[src/rtl/eth_gt_pkg.sv]
// Shared state encoding and constants for the GT quad bring-up sequencer.
package eth_gt_pkg;

    typedef enum logic [3:0] {
        ST_RESET      = 4'd0,
        ST_WAIT_PG    = 4'd1,
        ST_QPLL_RST   = 4'd2,
        ST_WAIT_LOCK  = 4'd3,
        ST_GT_RST     = 4'd4,
        ST_WAIT_DONE  = 4'd5,
        ST_WAIT_BLOCK = 4'd6,
        ST_RUN        = 4'd7,
        ST_FAIL       = 4'd8
    } gt_state_t;

    localparam logic [3:0] RETRY_SAT = 4'd15;

    function automatic logic [3:0] retry_inc(input logic [3:0] r);
        return (r == RETRY_SAT) ? RETRY_SAT : r + 4'd1;
    endfunction

endpackage

[src/rtl/eth_gt_bringup_sequencer_sync.sv]
// Two-flop synchroniser bank for asynchronous status inputs; clears to 0 on reset.
module gt_sync_2ff #(
    parameter int W = 1
) (
    input  logic         clk,
    input  logic         rst,
    input  logic [W-1:0] d,
    output logic [W-1:0] q
);

    logic [W-1:0] meta_reg;
    logic [W-1:0] sync_reg;

    always_ff @(posedge clk or posedge rst) begin
        if (rst) begin
            meta_reg <= '0;
            sync_reg <= '0;
        end else begin
            meta_reg <= d;
            sync_reg <= meta_reg;
        end
    end

    assign q = sync_reg;

endmodule

[src/rtl/eth_gt_bringup_sequencer.sv]
// Timed, retrying bring-up of a shared GTH quad: QPLL resets, per-channel
// gtwiz_reset_all, then Ethernet core resets; re-sequences on lock loss or restart.
module eth_gt_bringup_sequencer
    import eth_gt_pkg::*;
#(
    parameter int NCH          = 2,
    parameter int QPLL_RST_CYC = 128,
    parameter int GT_RST_CYC   = 64,
    parameter int LOCK_TMO     = 1048576,
    parameter int DONE_TMO     = 1048576,
    parameter int BLK_TMO      = 4194304,
    parameter int MAX_RETRY    = 3,
    parameter int CNT_W        = 24
) (
    input  logic           dclk,
    input  logic           sys_reset,
    input  logic           restart_in,
    input  logic [NCH-1:0] gtpowergood_in,
    input  logic           qpll0lock_in,
    input  logic           qpll1lock_in,
    input  logic [NCH-1:0] tx_done_in,
    input  logic [NCH-1:0] rx_done_in,
    input  logic [NCH-1:0] block_lock_in,
    output logic           qpll0reset_out,
    output logic           qpll1reset_out,
    output logic [NCH-1:0] gtwiz_reset_all_out,
    output logic [NCH-1:0] core_reset_out,
    output logic           link_up_out,
    output logic           fail_out,
    output logic [3:0]     state_out,
    output logic [3:0]     retry_cnt_out
);

    localparam int SW = 3 + 4 * NCH;
    localparam logic [CNT_W-1:0] QPLL_LAST = CNT_W'(QPLL_RST_CYC - 1);
    localparam logic [CNT_W-1:0] GT_LAST   = CNT_W'(GT_RST_CYC - 1);
    localparam logic [CNT_W-1:0] LOCK_LAST = CNT_W'(LOCK_TMO - 1);
    localparam logic [CNT_W-1:0] DONE_LAST = CNT_W'(DONE_TMO - 1);
    localparam logic [CNT_W-1:0] BLK_LAST  = CNT_W'(BLK_TMO - 1);

    logic [SW-1:0]  raw_bus;
    logic [SW-1:0]  sync_bus;
    logic           restart_sync;
    logic           lock0_sync;
    logic           lock1_sync;
    logic [NCH-1:0] pg_sync;
    logic [NCH-1:0] txd_sync;
    logic [NCH-1:0] rxd_sync;
    logic [NCH-1:0] blk_sync;

    assign raw_bus = {restart_in, qpll0lock_in, qpll1lock_in, gtpowergood_in,
                      tx_done_in, rx_done_in, block_lock_in};

    gt_sync_2ff #(.W(SW)) u_sync (
        .clk (dclk),
        .rst (sys_reset),
        .d   (raw_bus),
        .q   (sync_bus)
    );

    assign {restart_sync, lock0_sync, lock1_sync, pg_sync,
            txd_sync, rxd_sync, blk_sync} = sync_bus;

    gt_state_t      state_reg, state_next;
    logic [CNT_W-1:0] timer_reg;
    logic [3:0]     retry_reg, retry_next;
    logic           restart_q_reg;
    logic           qpll_rst_reg;
    logic [NCH-1:0] gt_rst_reg;
    logic [NCH-1:0] core_rst_reg;
    logic           link_reg;
    logic           fail_reg;

    logic restart_edge, pg_all, lock_ok, done_all, blk_all, tmo;

    assign restart_edge = restart_sync & ~restart_q_reg;
    assign pg_all       = &pg_sync;
    assign lock_ok      = lock0_sync & lock1_sync;
    assign done_all     = (&txd_sync) & (&rxd_sync);
    assign blk_all      = &blk_sync;

    always_comb begin
        state_next = state_reg;
        retry_next = retry_reg;
        tmo        = 1'b0;
        // Power loss outranks everything once past WAIT_PG and leaves the retry count alone.
        if (state_reg != ST_RESET && state_reg != ST_WAIT_PG && !pg_all) begin
            state_next = ST_WAIT_PG;
        end else begin
            case (state_reg)
                ST_RESET:      state_next = ST_WAIT_PG;
                ST_WAIT_PG:    if (pg_all) state_next = ST_QPLL_RST;
                ST_QPLL_RST:   if (timer_reg == QPLL_LAST) state_next = ST_WAIT_LOCK;
                ST_WAIT_LOCK:  if (lock_ok) state_next = ST_GT_RST;
                               else if (timer_reg == LOCK_LAST) tmo = 1'b1;
                ST_GT_RST:     if (timer_reg == GT_LAST) state_next = ST_WAIT_DONE;
                ST_WAIT_DONE:  if (done_all) state_next = ST_WAIT_BLOCK;
                               else if (timer_reg == DONE_LAST) tmo = 1'b1;
                ST_WAIT_BLOCK: if (blk_all) begin
                                   state_next = ST_RUN;
                                   retry_next = 4'd0;
                               end else if (timer_reg == BLK_LAST) tmo = 1'b1;
                ST_RUN:        if (!lock_ok) state_next = ST_QPLL_RST;
                               else if (!blk_all || restart_edge) state_next = ST_GT_RST;
                ST_FAIL:       if (restart_edge) begin
                                   state_next = ST_QPLL_RST;
                                   retry_next = 4'd0;
                               end
                default:       state_next = ST_RESET;
            endcase
            if (tmo) begin
                retry_next = retry_inc(retry_reg);
                state_next = (int'(retry_next) < MAX_RETRY) ? ST_QPLL_RST : ST_FAIL;
            end
        end
    end

    // Outputs are decoded from the next state so they line up with state_reg.
    always_ff @(posedge dclk or posedge sys_reset) begin
        if (sys_reset) begin
            state_reg     <= ST_RESET;
            timer_reg     <= '0;
            retry_reg     <= 4'd0;
            restart_q_reg <= 1'b0;
            qpll_rst_reg  <= 1'b1;
            gt_rst_reg    <= '1;
            core_rst_reg  <= '1;
            link_reg      <= 1'b0;
            fail_reg      <= 1'b0;
        end else begin
            state_reg     <= state_next;
            timer_reg     <= (state_next != state_reg) ? '0 : timer_reg + 1'b1;
            retry_reg     <= retry_next;
            restart_q_reg <= restart_sync;
            qpll_rst_reg  <= state_next inside {ST_RESET, ST_WAIT_PG, ST_QPLL_RST, ST_FAIL};
            gt_rst_reg    <= {NCH{!(state_next inside {ST_WAIT_DONE, ST_WAIT_BLOCK, ST_RUN})}};
            core_rst_reg  <= {NCH{!(state_next inside {ST_WAIT_BLOCK, ST_RUN})}};
            link_reg      <= (state_next == ST_RUN);
            fail_reg      <= (state_next == ST_FAIL);
        end
    end

    assign qpll0reset_out      = qpll_rst_reg;
    assign qpll1reset_out      = qpll_rst_reg;
    assign gtwiz_reset_all_out = gt_rst_reg;
    assign core_reset_out      = core_rst_reg;
    assign link_up_out         = link_reg;
    assign fail_out            = fail_reg;
    assign state_out           = state_reg;
    assign retry_cnt_out       = retry_reg;

endmodule

[config.mk]
export PLATFORM = asap7
export DESIGN_NAME = eth_gt_bringup_sequencer
export DESIGN_NICKNAME = d
export VERILOG_FILES = /design/src/rtl/eth_gt_pkg.sv /design/src/rtl/eth_gt_bringup_sequencer_sync.sv /design/src/rtl/eth_gt_bringup_sequencer.sv
export SDC_FILE = /design/constraint.sdc
export NUM_CORES = 1
export LEC_CHECK = 0
export ABC_CLOCK_PERIOD_IN_PS = 830
export CAP_MARGIN = 20
export CORE_UTILIZATION = 25
export CORNER = TC
export CTS_CLUSTER_DIAMETER = 10
export DETAILED_ROUTE_END_ITERATION = 7
export DONT_BUFFER_PORTS = 1
export PLACE_DENSITY = 0.47
export SLEW_MARGIN = 20
export SYNTH_ARGS = -nofsm -noshare
export SYNTH_HDL_FRONTEND = slang
export SYNTH_SLANG_ARGS = --single-unit
[constraint.sdc]
# times in ps, capacitances in fF
create_clock -name dclk -period 830 [get_ports dclk]
set_input_delay 83 -clock dclk [delete_from_list [all_inputs] [get_ports dclk]]
set_output_delay 83 -clock dclk [all_outputs]
set_load 1 [all_outputs]
### Word level (Yosys, flattened, before mapping)

Index checks and enable logic that the tools add are counted.

* bits in registers: 60
* output and inout bits: 16
* input port bits: 13

* reduce and logical (&&, ||, !) cells: 19
* $lt $le $gt $ge: 1
* bitwise gates (word level): 5
* $add $sub $neg: 2
* muxes and demuxes: 26
* equality and inequality tests: 23

Operator list (number)
* 4-bit two-way mux: 16
* 4-bit case mux with 9 select lines: 1
* 4-bit by 3-bit == test with 1-bit output, second input constant: 7
* 24-bit by 1-bit adder with 24-bit output, second input constant: 1
* 24-bit by 20-bit == test with 1-bit output, second input constant: 1
* 24-bit by 22-bit == test with 1-bit output, second input constant: 1
* 24-bit by 6-bit == test with 1-bit output, second input constant: 1
* 24-bit by 7-bit == test with 1-bit output, second input constant: 1
* 24-bit two-way mux: 1
* 4-bit by 2-bit == test with 1-bit output, second input constant: 3
* 4-bit == test, second input constant: 3
* 4-bit by 1-bit == test with 1-bit output, second input constant: 2
* 4-bit zero test: 2
* 4-bit case mux with 2 select lines: 1
* 2-bit AND reduction: 4
* 4-bit nonzero test: 2
* 1-bit two-way mux: 6
* 3-bit != test, second input constant: 2
* 3-bit nonzero test: 2
* 4-bit by 1-bit adder with 4-bit output, second input constant: 1
* 1-bit zero test: 4
* 4-bit by 2-bit < comparator with 1-bit output, second input constant: 1
* 4-bit by 1-bit != test with 1-bit output, second input constant: 1
* 4-bit != test: 1
* 7 further kinds: 11

### Longest topological paths before layout

Gate-level depths: netlist of the first run.

* depth after elaboration: 11
* depth in mapped cells: 12
* gate-level depth less buffers: 9

### By module

Synthesis of the first run repeated with hierarchy kept, for this count alone.

* cells, all modules: 277
* area, all modules: 43.521 um2

By module, submodules not included
* eth_gt_bringup_sequencer: cells each 231, area each 33.461 um2, seq. area each 14.026 um2, times used 1
* gt_sync_2ff: cells each 46, area each 10.060 um2, seq. area each 8.340 um2, times used 1

### Least setup slack after synthesis of the first run

No wires, ideal clock.

* kind: register -> register
* from: register timer_reg[0]
* to: register timer_reg[12]
* cell stages (with the launch flop): 13
* clock period less this slack: 471.9 ps
* path slack: 358.1 ps
* buffers on the path: 3
* arrival time: 449.6 ps
* setup time: 22.3 ps
* cells stage by stage: DFFASRHQNx1 OR5x1 OR3x2 OR3x1 BUFx6f AO21x1 BUFx6f AND2x4 OR3x2 INVx4 XNOR2x1 BUFx6f AND5x2

* cells in the longest elaborated chain, start to end: 9
* elaborated cells between the ends (all ways): 19

Ends and longest elaborated chain
* from (decl): line eth_gt_bringup_sequencer.sv:65 `logic [CNT_W-1:0] timer_reg;`
* from (signal assigned): line eth_gt_bringup_sequencer.sv:132 `timer_reg <= (state_next != state_reg) ? '0 : timer_reg + 1'b1;`
* 24-bit by 22-bit == test with 1-bit output / 24-bit by 20-bit == test with 1-bit output (equally long branches): line eth_gt_bringup_sequencer.sv:102, eth_gt_bringup_sequencer.sv:95, eth_gt_bringup_sequencer.sv:98
* 1-bit two-way mux, on equally long branches: line eth_gt_bringup_sequencer.sv:102, eth_gt_bringup_sequencer.sv:95, eth_gt_bringup_sequencer.sv:98
* 1-bit two-way mux, on equally long branches: line eth_gt_bringup_sequencer.sv:99, eth_gt_bringup_sequencer.sv:94, eth_gt_bringup_sequencer.sv:97
* 1-bit case mux with 3 select lines: line eth_gt_bringup_sequencer.sv:90 `case (state_reg)`
* 1-bit two-way mux: line eth_gt_bringup_sequencer.sv:87 `if (state_reg != ST_RESET && state_reg != ST_WAIT_PG && !pg_all) begin`
* 4-bit two-way mux (*): line eth_gt_bringup_sequencer.sv:111 `if (tmo) begin`
* 4-bit two-way mux (*): line eth_gt_bringup_sequencer.sv:87
* named net state_next[1]: line eth_gt_bringup_sequencer.sv:64 `gt_state_t state_reg, state_next;`
* 4-bit != test (*): line eth_gt_bringup_sequencer.sv:132
* 24-bit two-way mux (*): line eth_gt_bringup_sequencer.sv:132

Mark *: on every way through the listed nets, which the timed path passes. The rest lies on a longest branch. The select of a mux whose other input is x is not followed.
A chain may end at the register's enable or synchronous reset.

### Worst setup path after layout of the first run

* from: register timer_reg[0]
* to: register timer_reg[4]

The elaborated chain is that of the path after synthesis.

==> flow_summary.ini, run 1 <==
[layout]
layout-drive-gt1-share = 0.285
largest_reg_flops = 24
num-fill-cells = 812
finish.utilization = 0.289
final_nets = 359
register_area_um2 = 22.4
n_antenna_cell = 0
multi_input_comb_area_um2 = 19.1
area_growth_pct = 14.2
fin_area_um2 = 51.1

[yosys]
synth_top_cell_area_share = 0.500
async_flop_share = 1.00
synth.distinct_cells = 33
ys_seq_area_frac = 0.500
yosysWarnings = 1
yosys_most_used_dff = DFFASRHQNx1
synth_seq_cells = 59
syn_avg_cell_area_um2 = 0.157
synth_most_common_cell = DFFASRHQNx1
yosys.area.top_type = DFFASRHQNx1
netlist_area_um2 = 44.7
syn_inst = 284
synth_common_cells = DFFASRHQNx1 (59), INVx1 (32), AND4x1 (17), OA21x2 (17), BUFx2 (15)
synth_area_leaders = DFFASRHQNx1 (50%), AND4x1 (3.9%), OA21x2 (3.9%), OA211x2 (3.7%), XOR2x2 (3.2%)

[hold_path]
holdPathStages = 1
hp-start = tx_done_in[1]
hold_class = input port to flop

[clock_tree]
clock-sinks = 59
htreeDepth = 3
clock_latency_ps = 63
cts_tree = done
postCtsSetupBuffers = 0
root_buffer = BUFx4
clkSlewWorstSetupHoldPaths_ps = 22
numCtsBuffers = 9
cts_buffer_depth = 2

[timing]
fin_ws_ps = 295
period_share = 0.644
drv_slew = 0
min_period_ps = 535
clock.fmax_mhz = 1870
rsz0062_at_grt = no
relSlewSlack = 0.417
hold_viol = 0
tightest_slew_ps = 186
fin_skew_ps = 4.15
final.setup.tns_ps = 0
finalSetupViolations = 0

[flow_run]
drv_cap = 0

[detailed_routing]
wl_m4_um = 69
vias = 2845
drt-initial-drc-count = 99
wire_per_inst_um = 1.86
m2_length_um = 358
ant_nets = 0
firstDrtPassIters = 3
viasPerCell = 6.34
wl_m3_um = 382
drc = 0
wl_um = 834

[placed_design]
pre_cts_ws_ps = 295
port-buffer-count = 0
dpl.hpwl_um = 576
place.gp.congestion = 0.529
place_area_um2 = 48.5

[die]
die_y_um = 15.4
core-area_um2 = 176
dieArea_um2 = 236
initial_core_util = 0.253
std_cell_rows = 49
ios = 29
fp.dieW_um = 15.4

[grt]
gr-usage-all-layers = 0.0469
grt_max_degree = 60
grt_pass1_wl_um = 1340
grt_pass1_vias = 2564
overflow = 0

[run_status]
status = finished clean

[critical_path]
ff2ff_path_depth = 9
setup.worst_path.end_class = flop
cp_max_fo = 24
critPathKind = flop to flop
crit_start = timer_reg[0]
rrSetupSlack_ps = 295
cp.required_ps = 874
r2r-start = timer_reg[0]
startpoint_type = flop
worst-endpoint-arrival_ps = 579

[power_and_ir_drop]
leakage_nw = 33.5
power.density_nw_per_um2 = 4590
ir_drop_mv = 1.10
==> power by group <==
part,switching (mW),internal [mW]
combinational,0.0636,0.0308
sequential,0.00825,0.0669
clock,0.0337,0.0311
total,0.106,0.129
==> final timing paths <==
path / to
min in group asynchronous: timer_reg[4]
worst max-delay path: timer_reg[4]
max in group asynchronous: gtwiz_reset_all_out[0]
worst min-delay path: u_sync.meta_reg[5]
worst max register to register: timer_reg[4]
worst min register to register: u_sync.q[9]
==> per-stage QoR <==
stage,instances,power (mW),hold WS (ps)
2_1_floorplan,342,0.171,46.6
3_3_place_gp,422,0.172,46.9
3_5_place_dp,422,0.172,47.0
4_1_cts,439,0.236,0.125
5_1_grt,449,0.246,12.0
6_report,449,0.234,18.2
==> worst max-delay path, stage by stage, from the launching register on <==
cell and delay (ps):
DFFASRHQNx1 78, OR5x1 61, OR3x2 52, OR3x1 57, AO21x1 53, AND2x4 32
OR3x2 44, INVx4 12, XNOR2x1 57, AND5x1 62
==> cell usage in the layout, fill, tap and decap left out <==
cell type,synthesis,final
AND5x1,8,8
OA211x2,14,14
OAI21x1,11,11
INVx3,0,1
OR2x2,8,8
AOI211x1,2,2
AO21x1,7,7
AND3x1,6,6
BUFx2,15,11
DFFASRHQNx1,59,59
AND2x4,1,1
AND2x2,6,6
AO221x1,2,2
AOI22x1,1,1
BUFx4,0,9
XOR2x2,9,9
NOR3x1,1,1
TIEHIx1,1,59
INVx1,32,31
NAND2x1,10,10
AND4x1,17,17
XNOR2x1,1,1
INVx2,1,2
XNOR2x2,2,2
AND4x2,6,6
AOI21x1,2,2
OR3x1,14,14
OR4x1,7,7
OA21x2,17,17
INVx4,1,5
BUFx10,0,1
BUFx3,0,1
NOR2x1,9,9
AND5x2,4,4
BUFx8,0,1
OR5x1,4,4
OR3x2,2,2
==> metal layers <==
metal / GRT usage / vias up / part of all wire
M2: 0.109 / 1630 / 0.43
M6: 0 / 0 / 0
M3: 0.0812 / 118 / 0.46
M1: - / 1072 / -
M4: 0.0227 / 25 / 0.083
M7: 0 / - / 0
M5: 0.0193 / 0 / 0.028
==> area by class of cell <==
cell class | count | area share
Clock buffer | 11 | 0.0254
Clock inverter | 5 | 0.00828
Inverter | 34 | 0.0306
Multi-Input combinational cell | 171 | 0.374
Sequential cell | 59 | 0.438
Tap cell | 98 | 0.0560
Tie cell | 59 | 0.0505
Timing Repair Buffer | 12 | 0.0174
==> cell families after synthesis <==
logic type | count (synthesis) | synth area share
AOI/OAI and AO/OA | 56 | 0.141
xor gates and xnor gates | 12 | 0.0434
buffers and inverters | 53 | 0.0721
DFF | 59 | 0.500
other | 1 | 0.000978
and+or+nand+nor | 103 | 0.243
==> timing repair <==
| action | in CTS | in global routing |
|---|---|---|
| endpoints found under the hold margin | 1 | 10 |
| resized for setup | 0 | 0 |
| setup endpoints to repair | 0 | 0 |
| hold buffers | 1 | 10 |
No activity file was read; power rests on OpenSTA's default activity.
==> inputs of run 2 (changes only) <==
--- a/config.mk
+++ b/config.mk
@@ -5,7 +5,8 @@
 export SDC_FILE = /design/constraint.sdc
 export NUM_CORES = 1
 export LEC_CHECK = 0
-export ABC_CLOCK_PERIOD_IN_PS = 830
+export ABC_AREA = 1
+export ABC_CLOCK_PERIOD_IN_PS = 500
 export CAP_MARGIN = 20
 export CORE_UTILIZATION = 25
 export CORNER = TC
==> constraint.sdc (replaced) <==
# times in ps, capacitances in fF
create_clock -name dclk -period 500 [get_ports dclk]
set_input_delay 50 -clock dclk [delete_from_list [all_inputs] [get_ports dclk]]
set_output_delay 50 -clock dclk [all_outputs]
set_load 1 [all_outputs]
==> run 2 against run 1 <==
- hold slack lost 13 ps
- combinational power grew to 3.0 times the previous value
- final area grew 23%
- via count grew 2.9%
- largest cell class is now multi-input gates
- largest power group unchanged
- highest routed layer unchanged
==> flow_summary.ini, run 2 <==
[die]
fp.dieW_um = 16.7
die_y_um = 16.7
initial_core_util = 0.254
std_cell_rows = 54
dieArea_um2 = 279
core-area_um2 = 213
ios = 29

[grt]
overflow = 0
gr-usage-all-layers = 0.0412
grt_max_degree = 44
grt_pass1_vias = 2901
grt_pass1_wl_um = 1450

[timing]
rsz0062_at_grt = no
tightest_slew_ps = 131
min_period_ps = 445
drv_slew = 0
period_share = 0.891
relSlewSlack = 0.592
finalSetupViolations = 0
clock.fmax_mhz = 2250
fin_skew_ps = 4.70
final.setup.tns_ps = 0
hold_viol = 0

[yosys]
synth_common_cells = DFFASRHQNx1 (59), INVx1 (39), NOR2x1 (38)
yosys_most_used_dff = DFFASRHQNx1
synth_seq_cells = 59
synth_most_common_cell = DFFASRHQNx1
syn_avg_cell_area_um2 = 0.166
synth.distinct_cells = 32
ys_seq_area_frac = 0.413
netlist_area_um2 = 54.1
synth_top_cell_area_share = 0.413
synth_area_leaders = DFFASRHQNx1 (41%), NOR3x2 (11%), NOR2x1 (6.1%), NAND2x1 (5.8%), XOR2x2 (3.3%)
async_flop_share = 1.00
syn_inst = 325
yosys.area.top_type = DFFASRHQNx1
yosysWarnings = 1

[placed_design]
dpl.hpwl_um = 614
port-buffer-count = 0
place.gp.congestion = 0.527

[detailed_routing]
wire_per_inst_um = 1.62
drc = 0
wl_um = 864
viasPerCell = 5.48
vias = 2927
drt-initial-drc-count = 77
firstDrtPassIters = 3
ant_nets = 0

[layout]
mostFrequentLayoutCells = DFFASRHQNx1 (59), TIEHIx1 (59), INVx1 (38), NOR2x1 (38)
num-fill-cells = 954
largest_reg_flops = 24
area_growth_pct = 16.1
layout-drive-gt1-share = 0.312
n_antenna_cell = 0
final_nets = 434

[critical_path]
rrSetupSlack_ps = 55
r2r_end = timer_reg[2]
setup.worst_path.end_class = flop
worst-endpoint-arrival_ps = 500
cp_max_fo = 24
r2r-start = state_out[0]
critPathKind = flop to flop
ff2ff_path_depth = 12
startpoint_type = flop
cp.required_ps = 555
crit_start = state_out[0]

[power_and_ir_drop]
p_sw_mw = 0.295
ir_drop_mv = 7.52
p_sw_frac = 0.563
p_int_mw = 0.229
combPwrFrac = 0.543
leakage_nw = 40.2
finalPower_mw = 0.524
p_seq_frac = 0.237
p_clk_frac = 0.220
power.density_nw_per_um2 = 8340

[clock_tree]
cts_buffer_depth = 2
root_buffer = BUFx4
clkSlewWorstSetupHoldPaths_ps = 25
cts_tree = done
clock_latency_ps = 64
numCtsBuffers = 9
postCtsSetupBuffers = 0
htreeDepth = 3
clock-sinks = 59

[flow_run]
drv_cap = 0

[run_status]
status = finished clean

[hold_path]
hold_class = input port to async pin
[run 2: changes by cell type after synthesis, moves of 11 or more]
cell,before,now
NAND2x1,10,36
OA211x2,14,0
NOR3x2,0,20
AND4x1,17,1
OR3x1,14,3
BUFx2,15,4
OA21x2,17,4
NOR2x1,9,38
[run 2: layer usage]
layer | global-route usage | wire, µm | up-vias
M1 | - | - | 1129
M4 | 0.0113 | 41 | 33
M5 | 0.0198 | 31 | 0
M2 | 0.0936 | 366 | 1673
M3 | 0.0779 | 425 | 92
M6 | 0 | 0 | 0
M7 | 0 | 0 | -
[run 2: final cells by class]
class | instances | area [µm²] | area share
Clock buffer | 11 | 1.30 | 0.0207
Clock inverter | 5 | 0.539 | 0.00859
Inverter | 44 | 2.13 | 0.0339
Multi-Input combinational cell | 209 | 27.7 | 0.441
Sequential cell | 59 | 22.4 | 0.356
Tap cell | 108 | 3.15 | 0.0501
Tie cell | 59 | 2.58 | 0.0411
Timing Repair Buffer | 39 | 3.06 | 0.0487
[run 2: logic make-up (layout without fill, tap and decap cells)]
logic type,after synthesis,after routing,share of synthesized area
buffers and inverters,56,99,0.0741
XOR/XNOR,20,20,0.0593
AO/OA/AOI/OAI,35,35,0.0722
AND/OR/NAND/NOR,154,154,0.380
flip-flops,59,59,0.413
other,1,59,0.000808
[run 2: power groups by stage]
stage	sequential, mW	clock, mW	combinational [mW]
detailed placement	0.127	0	0.283
global placement	0.127	0	0.283
global route	0.125	0.123	0.299
floorplan	0.118	0	0.314
finish	0.124	0.115	0.284
CTS	0.124	0.118	0.288
[run 2: stage by stage]
step	utilization	instance area, µm²	hold WS, ps	cells	setup WS [ps]
detailed placement	0.273	58.3	39.7	482	69.0
finish	0.294	62.8	5.36	534	54.7
global placement	0.273	58.3	39.7	482	64.9
floorplan	-	56.6	39.6	383	130
global route	0.294	62.8	0.406	534	36.1
CTS	0.294	62.8	1.62	534	61.0
[run 2: what timing repair did]
item,CTS,global route
hold endpoints to repair,27,0
hold buffers,36,0
gates resized for setup,0,0
[run 2: worst max-delay path by stage]
stage	slack [ps]	to
6_report	55	timer_reg[2]
5_1_grt	36	timer_reg[1]
4_1_cts	61	timer_reg[2]
3_5_place_dp	69	timer_reg[0]
3_3_place_gp	65	timer_reg[2]
2_1_floorplan	130	timer_reg[10]
[run 2: critical path, cell delays in order, from the launching register on]
cell,delay (ps)
DFFASRHQNx1,100
NOR2x1,46
INVx1,22
NOR3x1,24
OAI21x1,22
NAND2x1,19
NAND2x2,28
NOR2x2,21
NOR2x2,24
AOI21x1,18
NAND2x2,20
BUFx10,41
NOR3x1,25
==> inputs of run 3 (changes only) <==
==> constraint.sdc (replaced) <==
# times in ps, capacitances in fF
create_clock -name dclk -period 500 [get_ports dclk]
set_input_delay 75 -clock dclk [delete_from_list [all_inputs] [get_ports dclk]]
set_output_delay 75 -clock dclk [all_outputs]
set_load 1 [all_outputs]
==> run 3 against run 2 <==
- clock skew decreased by 0.20 ps
- register-to-register slack about the same
- final area decreased by 2.9%
- setup slack improved by 0.62 ps
- sequential cell count unchanged
- critical path depth unchanged
- core utilization decreased by 0.85 points
- largest power group unchanged
==> flow_summary.ini, run 3 (synthesized netlist as in run 2, its figures left out) <==
[run_status]
status = finished clean

[critical_path]
worst-endpoint-arrival_ps = 499
crit_chain = NOR2x1, INVx1, NOR3x1, OAI21x1, NAND2x1, NAND2x2, NOR2x2, NOR2x2, AOI21x1, NAND2x2, BUFx10, NOR3x1
slowest_stage = DFFASRHQNx1
critPathKind = flop to flop
startpoint_type = flop
setup.worst_path.end_class = flop
cp_slowest_stage_delay_ps = 100
cp.required_ps = 554
cp_max_fo = 24

[placed_design]
port-buffer-count = 0
place.gp.congestion = 0.527
dpl.hpwl_um = 614

[timing]
drv_slew = 0
finalSetupViolations = 0
final.setup.tns_ps = 0
holdWs_ps = 3.78
tightest_slew_ps = 130
relSlewSlack = 0.594
clock.fmax_mhz = 2250
fin_skew_ps = 4.50
period_share = 0.889
min_period_ps = 445
rsz0062_at_grt = no
hold_viol = 0

[detailed_routing]
wl_m4_um = 41
drc = 0
viasPerCell = 5.52
firstDrtPassIters = 3
m2_length_um = 354
wire_per_inst_um = 1.62
ant_nets = 0
vias = 2810
wl_um = 825
drt-initial-drc-count = 80
wl_m3_um = 398

[grt]
gr-usage-all-layers = 0.0397
grt_pass1_wl_um = 1400
overflow = 0
grt_max_degree = 44
grt_pass1_vias = 2778

[power_and_ir_drop]
leakage_nw = 38.5
power.density_nw_per_um2 = 8520
ir_drop_mv = 7.52

[die]
ios = 29
initial_core_util = 0.254
die_y_um = 16.7
dieArea_um2 = 279
fp.dieW_um = 16.7
core-area_um2 = 213
std_cell_rows = 54

[clock_tree]
clkSlewWorstSetupHoldPaths_ps = 25
clock_latency_ps = 64
cts_buffer_depth = 2
numCtsBuffers = 9
cts_tree = done
clock-sinks = 59
ctsResizeCount = 0
htreeDepth = 3
root_buffer = BUFx4

[hold_path]
hold_class = input port to async pin

[layout]
largest_reg_flops = 24
layout-drive-gt1-share = 0.269
finish.utilization = 0.286
area_growth_pct = 12.7
num-fill-cells = 942
mostFrequentLayoutCells = DFFASRHQNx1 (59), TIEHIx1 (59), INVx1 (38), NOR2x1 (38), NAND2x1 (36)
final_nets = 409
n_antenna_cell = 0

[flow_run]
drv_cap = 0
[run 3: report_power, final]
| part | internal, mW | leakage, nW | switching, mW |
|---|---|---|---|
| clock | 0.0538 | 2.31 | 0.0609 |
| sequential | 0.109 | 9.49 | 0.0150 |
| combinational | 0.0633 | 26.7 | 0.217 |
[run 3: stage by stage]
stage,std cells,power (mW),setup WS [ps],instance area (µm²)
final,509,0.520,55.3,61.0
after global routing,509,0.544,36.1,61.0
after CTS,509,0.527,61.0,61.0
after detailed placement,482,0.410,69.0,58.3
after global placement,482,0.410,64.9,58.3
after floorplan,383,0.432,130,56.6
[run 3: worst paths after layout]
check / from / to / slack, ps / cells past startpoint
min in group dclk: block_lock_in[0] / u_sync.meta_reg[0] / 9 / 1
hold reg to reg: u_sync.meta_reg[3] / u_sync.q[3] / 42 / 1
setup reg to reg: state_out[0] / timer_reg[2] / 55 / 12
hold / removal: sys_reset / u_sync.q[2] / 4 / 1
setup / recovery: state_out[0] / timer_reg[2] / 55 / 12
max in group asynchronous: sys_reset / timer_reg[16] / 387 / 2
[run 3: layout make-up]
type / count / area [µm²] / share of cell area
inverters: 44 / 2.13 / 0.0349
clock inverters: 5 / 0.539 / 0.00885
tie cells: 59 / 2.58 / 0.0423
multi-input cells: 209 / 27.7 / 0.454
repair buffers: 14 / 1.24 / 0.0203
well taps: 108 / 3.15 / 0.0516
clock buffers: 11 / 1.30 / 0.0213
flip-flops and latches: 59 / 22.4 / 0.367
[run 3: critical path, delay by kind of cell, from the launching register on]
kind,cells,cell delay (ps)
simple gates,8,207
flops,1,100
buf+inv,2,63
compound gates,2,39
[run 3: per-layer routing]
layer | up-vias | share of wire | global-route usage
M2 | 1609 | 0.43 | 0.0913
M1 | 1079 | - | -
M6 | 0 | 0 | 0
M3 | 89 | 0.48 | 0.0730
M5 | 0 | 0.038 | 0.0198
M7 | - | 0 | 0
M4 | 33 | 0.050 | 0.0116
[run 3: repair_timing]
item | 4_1_cts | 5_1_grt
setup buffers | 0 | 0
endpoints found under the hold margin | 11 | 0
hold buffers | 11 | 0
